==> src/rtl/mem_arbiter.sv <==
// Two-requester arbiter sharing the mem write port and rd1 read port between
// the core load/store path (req0) and a host/debug loader (req1).
module mem_arbiter #(
    parameter int n        = 8,
    parameter int MAX_HOLD = 4
) (
    input  logic         clk,
    input  logic         reset,
    input  logic         req0,
    input  logic         req1,
    input  logic         we0,
    input  logic         we1,
    input  logic [n-1:0] addr0,
    input  logic [n-1:0] addr1,
    input  logic [n-1:0] wdata0,
    input  logic [n-1:0] wdata1,
    output logic         gnt0,
    output logic         gnt1,
    output logic [n-1:0] rdata0,
    output logic [n-1:0] rdata1,
    output logic         rvalid0,
    output logic         rvalid1,
    output logic         wr_en,
    output logic [n-1:0] wr_addr,
    output logic [n-1:0] wr_data,
    output logic [n-1:0] rd_addr,
    input  logic [n-1:0] rd_data
);

    localparam int HW = $clog2(MAX_HOLD) + 1;

    typedef enum logic [1:0] {IDLE, OWN0, OWN1} state_t;

    state_t         r_state, w_next;
    logic           r_ptr;
    logic [HW-1:0]  r_hold, w_hold_next;
    logic [n-1:0]   r_rdata0, r_rdata1;
    logic           r_rvalid0, r_rvalid1;
    logic           w_srv0, w_srv1, w_other_req, w_under;

    assign gnt0    = (r_state == OWN0);
    assign gnt1    = (r_state == OWN1);
    assign w_srv0  = gnt0 & req0;
    assign w_srv1  = gnt1 & req1;
    assign w_under = (int'(r_hold) < MAX_HOLD - 1);

    assign rdata0  = r_rdata0;
    assign rdata1  = r_rdata1;
    assign rvalid0 = r_rvalid0;
    assign rvalid1 = r_rvalid1;

    always_comb begin
        w_next      = r_state;
        w_other_req = 1'b0;
        case (r_state)
            IDLE: begin
                if (req0 && req1) w_next = r_ptr ? OWN1 : OWN0;
                else if (req0)    w_next = OWN0;
                else if (req1)    w_next = OWN1;
            end
            OWN0: begin
                w_other_req = req1;
                if (req0 && (!req1 || w_under)) w_next = OWN0;
                else if (req1)                  w_next = OWN1;
                else                            w_next = IDLE;
            end
            OWN1: begin
                w_other_req = req0;
                if (req1 && (!req0 || w_under)) w_next = OWN1;
                else if (req0)                  w_next = OWN0;
                else                            w_next = IDLE;
            end
            default: w_next = IDLE;
        endcase
    end

    // Hold count only accumulates under contention and saturates at all-ones.
    always_comb begin
        w_hold_next = r_hold;
        if (w_next != r_state || !w_other_req)
            w_hold_next = '0;
        else if ((w_srv0 || w_srv1) && r_hold != {HW{1'b1}})
            w_hold_next = r_hold + 1'b1;
    end

    always_ff @(posedge clk or negedge reset) begin
        if (!reset) begin
            r_state   <= IDLE;
            r_ptr     <= 1'b0;
            r_hold    <= '0;
            r_rdata0  <= '0;
            r_rdata1  <= '0;
            r_rvalid0 <= 1'b0;
            r_rvalid1 <= 1'b0;
        end else begin
            r_state   <= w_next;
            r_hold    <= w_hold_next;
            if (w_srv0)      r_ptr <= 1'b1;
            else if (w_srv1) r_ptr <= 1'b0;
            r_rvalid0 <= w_srv0 & ~we0;
            r_rvalid1 <= w_srv1 & ~we1;
            if (w_srv0 && !we0) r_rdata0 <= rd_data;
            if (w_srv1 && !we1) r_rdata1 <= rd_data;
        end
    end

    // Mem-side mux is decoded from state so reset kills wr_en immediately.
    always_comb begin
        wr_en   = 1'b0;
        wr_addr = '0;
        wr_data = '0;
        rd_addr = '0;
        case (r_state)
            OWN0: begin
                wr_en   = req0 & we0;
                wr_addr = addr0;
                wr_data = wdata0;
                rd_addr = addr0;
            end
            OWN1: begin
                wr_en   = req1 & we1;
                wr_addr = addr1;
                wr_data = wdata1;
                rd_addr = addr1;
            end
            default: ;
        endcase
    end

endmodule

==> config.mk <==
export PLATFORM = ihp-sg13g2
export DESIGN_NAME = mem_arbiter
export DESIGN_NICKNAME = d
export VERILOG_FILES = /design/src/rtl/mem_arbiter.sv
export SDC_FILE = /design/constraint.sdc
export NUM_CORES = 1
export LEC_CHECK = 0
export BUFFER_PORTS_ARGS = -buffer_cell sg13g2_buf_2
export CAP_MARGIN = 30
export CORE_MARGIN = 20
export CORE_UTILIZATION = 44
export CTS_BUF_LIST = sg13g2_buf_16
export DETAILED_ROUTE_END_ITERATION = 10
export GPL_TIMING_DRIVEN = 0
export PLACE_DENSITY = 0.82
export SYNTH_ARGS = -nofsm -noshare
export SYNTH_HDL_FRONTEND = slang
export SYNTH_SLANG_ARGS = --single-unit
==> constraint.sdc <==
create_clock -name clk -period 1.1 [get_ports clk]
set_input_delay 0.22 -clock clk [delete_from_list [all_inputs] [get_ports clk]]
set_output_delay 0.22 -clock clk [all_outputs]
set_load 0.05 [all_outputs]
==> flow_metrics.env <==
export IMPL_yosysTopAreaCellShare_pct=49.8
export IMPL_relSlewSlack_pct=89.4
export IMPL_nNetsFinal=294
export IMPL_status="finished, violations left"
export IMPL_post_drt_wl_per_cell_um=40.8
export IMPL_yosys_area_share_simple_pct=8.58
export IMPL_synth_nets=166
export IMPL_critical_path_class="reg -> out"
export IMPL_synth_xor_area_share_pct=0.642
export IMPL_synth_compound_area_share_pct=11.0
export IMPL_ctsHtreeMaxLevel=2
export IMPL_pre_cts_slack_ns=-0.555
export IMPL_grt_total_usage_pct=9.73
export IMPL_die_area_sq_um=12500
export IMPL_grt_max_degree=9
export IMPL_finalHoldWorstSlack_ns=0.291
export IMPL_cts_hold_buffers_added=0
export IMPL_min_period_ns=1.34
export IMPL_final_setup_skew_ns=0.00239
export IMPL_synth_comb_area_leader="buffers and inverters"
export IMPL_yosysSeqAreaShare_pct=49.8
export IMPL_grt_pass1_vias=1538
export IMPL_dp_hpwl_um=5370
export IMPL_ys_top_cells_by_area="dfrbpq_1, mux2_1, a22oi_1, inv_1, buf_8"
export IMPL_cts_buffers=5
export IMPL_finalMaxSlewViolations=0
export IMPL_vias=1580
export IMPL_peakVddDrop_v=0.00620
export IMPL_clock_path_buffers=2
export IMPL_grt_ovfl_total=0
export IMPL_dpl_cell_area_sq_um=3270
export IMPL_finalInstanceArea_sq_um=4330
export IMPL_syn_area_sq_um=2260
export IMPL_rows=18
export IMPL_die_x_um=112
export IMPL_crit_fanout=7
export IMPL_taps=0
export IMPL_post_place_cells=222
export IMPL_core_area_sq_um=4870
export IMPL_post_route_period_util_pct=122
export IMPL_initial_core_util_pct=46.5
export IMPL_start_kind="flip-flop"
export IMPL_cp_data_required_time_ns=0.88
export IMPL_synth_top_area_cell="dfrbpq_1"
export IMPL_p_per_area_nw_per_um2=1090
export IMPL_areaGrowthSynthToFinish_pct=91.6
export IMPL_worstMarginPinSlew_ns=0.267
export IMPL_drt_iter0_markers=121
export IMPL_hold_class="in -> reg"
export IMPL_antenna_found_initial=0
export IMPL_netlist_instances=120
export IMPL_grt_pass1_wl_um=12500
export IMPL_routed_wl_um=10200
export IMPL_cts_tree="built"
export IMPL_dieHeight_um=112
export IMPL_synthDistinctLibCells=25
export IMPL_cts_clk_slew_worst_paths_ns=0.02
export IMPL_timing_fmax_mhz=747
export IMPL_violations="setup timing"
export IMPL_clock_root_buffer="buf_16"
export IMPL_clock_sinks=23
export IMPL_top_level_ports=91
export IMPL_gp_congestion=0.642
export IMPL_arrival_ns=1.12
export IMPL_setup_slack_ns=-0.239
export IMPL_port_buffers=90
export IMPL_power_mw=4.74
export IMPL_hold_violations=0
export IMPL_worst_setup_path_end_kind="output port"
export IMPL_clk_latency_ns=0.13
export IMPL_via_per_inst=6.35
export IMPL_r2r_setup_slack_ns=0
export IMPL_drc=0
export IMPL_cap_violations=0
export IMPL_p_leak_nw=105
export IMPL_setup_viol=27
export IMPL_diodes=0
export IMPL_synth_warnings=1
export IMPL_postSynthAreaPerCell_sq_um=18.9
export IMPL_rsz0062_at_grt="yes"
export IMPL_drv_fanout=0
export IMPL_fin_cells=249
export IMPL_first_pass_iters=4
export IMPL_synth_seq_cells=23
export IMPL_drive_gt1_share_pct=57.0
export IMPL_detail_route_antenna_nets=0
export IMPL_muxShareOfSynthArea_pct=12.8
==> flip-flops by register name, indices dropped and copies added, names as in the netlist <==
name	flops
rvalid0	1
r_state	2
rvalid1	1
r_hold	2
r_ptr	1
rdata0	8
rdata1	8
==> metal layers <==
layer	routed length, um	global-route usage (%)
Metal2	4830	25.3
Metal3	4140	13.9
Metal4	1160	1.45
Metal5	39	0
==> what timing repair did <==
item | 4_1_cts | 5_1_grt
setup endpoints to repair | 45 | 41
gates cloned | 0 | 0
resized for setup | 81 | 17
pin swaps | 8 | 15
setup buffers | 11 | 17
==> logic make-up (layout without fill, tap and decap cells) <==
logic type | count (synthesis) | in the layout
compound gates | 23 | 23
xor+xnor | 1 | 1
buf+inv | 37 | 166
flops | 23 | 23
mux | 16 | 16
simple gates | 20 | 20
==> worst paths after layout <==
kind / from / endpoint / cells past startpoint
setup / recovery: r_state[1]$_DFF_PN0_ / wr_data[0] / 9
hold reg to reg: rdata0[0]$_DFFE_PN0P_ / rdata0[0]$_DFFE_PN0P_ / 1
max in group asynchronous: reset / rdata0[2]$_DFFE_PN0P_ / 3
setup reg to reg: r_state[1]$_DFF_PN0_ / rdata1[2]$_DFFE_PN0P_ / 7
min in group asynchronous: reset / r_hold[0]$_DFF_PN0_ / 2
hold / removal: rd_data[7] / rdata1[7]$_DFFE_PN0P_ / 2
==> where the power goes <==
group	switching (mW)	internal, mW
logic	1.20	0.963
clock network	0.265	0.670
registers	0.130	1.51
total	1.60	3.15
==> cell usage in the layout, fill, tap and decap left out <==
| cell type | count |
|---|---|
| a22oi_1 | 16 |
| nor4_2 | 1 |
| o21ai_1 | 4 |
| dfrbpq_1 | 21 |
| inv_4 | 2 |
| buf_16 | 16 |
| nor2b_2 | 3 |
| nor3_1 | 2 |
| inv_2 | 8 |
| buf_2 | 75 |
| inv_1 | 14 |
| xnor2_1 | 1 |
| a221oi_1 | 1 |
| nor2_1 | 2 |
| buf_1 | 18 |
| nor4_1 | 1 |
| buf_8 | 30 |
| nand3_1 | 3 |
| nand2_1 | 3 |
| dfrbpq_2 | 2 |
| or3_1 | 1 |
| buf_4 | 3 |
| and2_1 | 1 |
| a21o_1 | 2 |
| mux2_1 | 16 |
| nor2b_1 | 1 |
| or2_2 | 1 |
| nand2_2 | 1 |
==> synthesized netlist by cell type <==
cell	instances
nor4_2	1
nand3_1	3
o21ai_1	4
a21o_1	2
inv_1	20
buf_16	2
inv_4	1
buf_1	8
and2_1	1
dfrbpq_1	23
a22oi_1	16
buf_4	1
nor2b_1	4
nor2_1	2
nand2_1	3
buf_2	1
nand2_2	1
xnor2_1	1
or2_2	1
mux2_1	16
a221oi_1	1
nor4_1	1
buf_8	4
or3_1	1
nor3_1	2
==> final cells by class <==
class | count | area, sq um
Buffer | 12 | 276
Clock buffer | 5 | 227
Clock inverter | 3 | 16.3
Fill cell | 118 | 532
Inverter | 21 | 140
Multi-Input combinational cell | 60 | 760
Sequential cell | 23 | 1130
Timing Repair Buffer | 125 | 1790
==> stage by stage <==
stage | TNS (ns) | util, %
after global routing | -5.12 | 89.1
after global placement | -0.118 | 65.5
after detailed placement | -13.13 | 67.3
after CTS | -3.02 | 84.9
final | -3.95 | 89.1
after floorplan | -0.0186 | -
==> worst max-delay path: stages (launching register included) <==
cell and delay [ns]:
dfrbpq_2 0.20, buf_8 0.08, nor2b_2 0.13, buf_8 0.10, buf_16 0.07, buf_16 0.07, buf_1 0.09, a22oi_1 0.08
inv_1 0.07, buf_8 0.10
(Power assumes the default switching activity.)
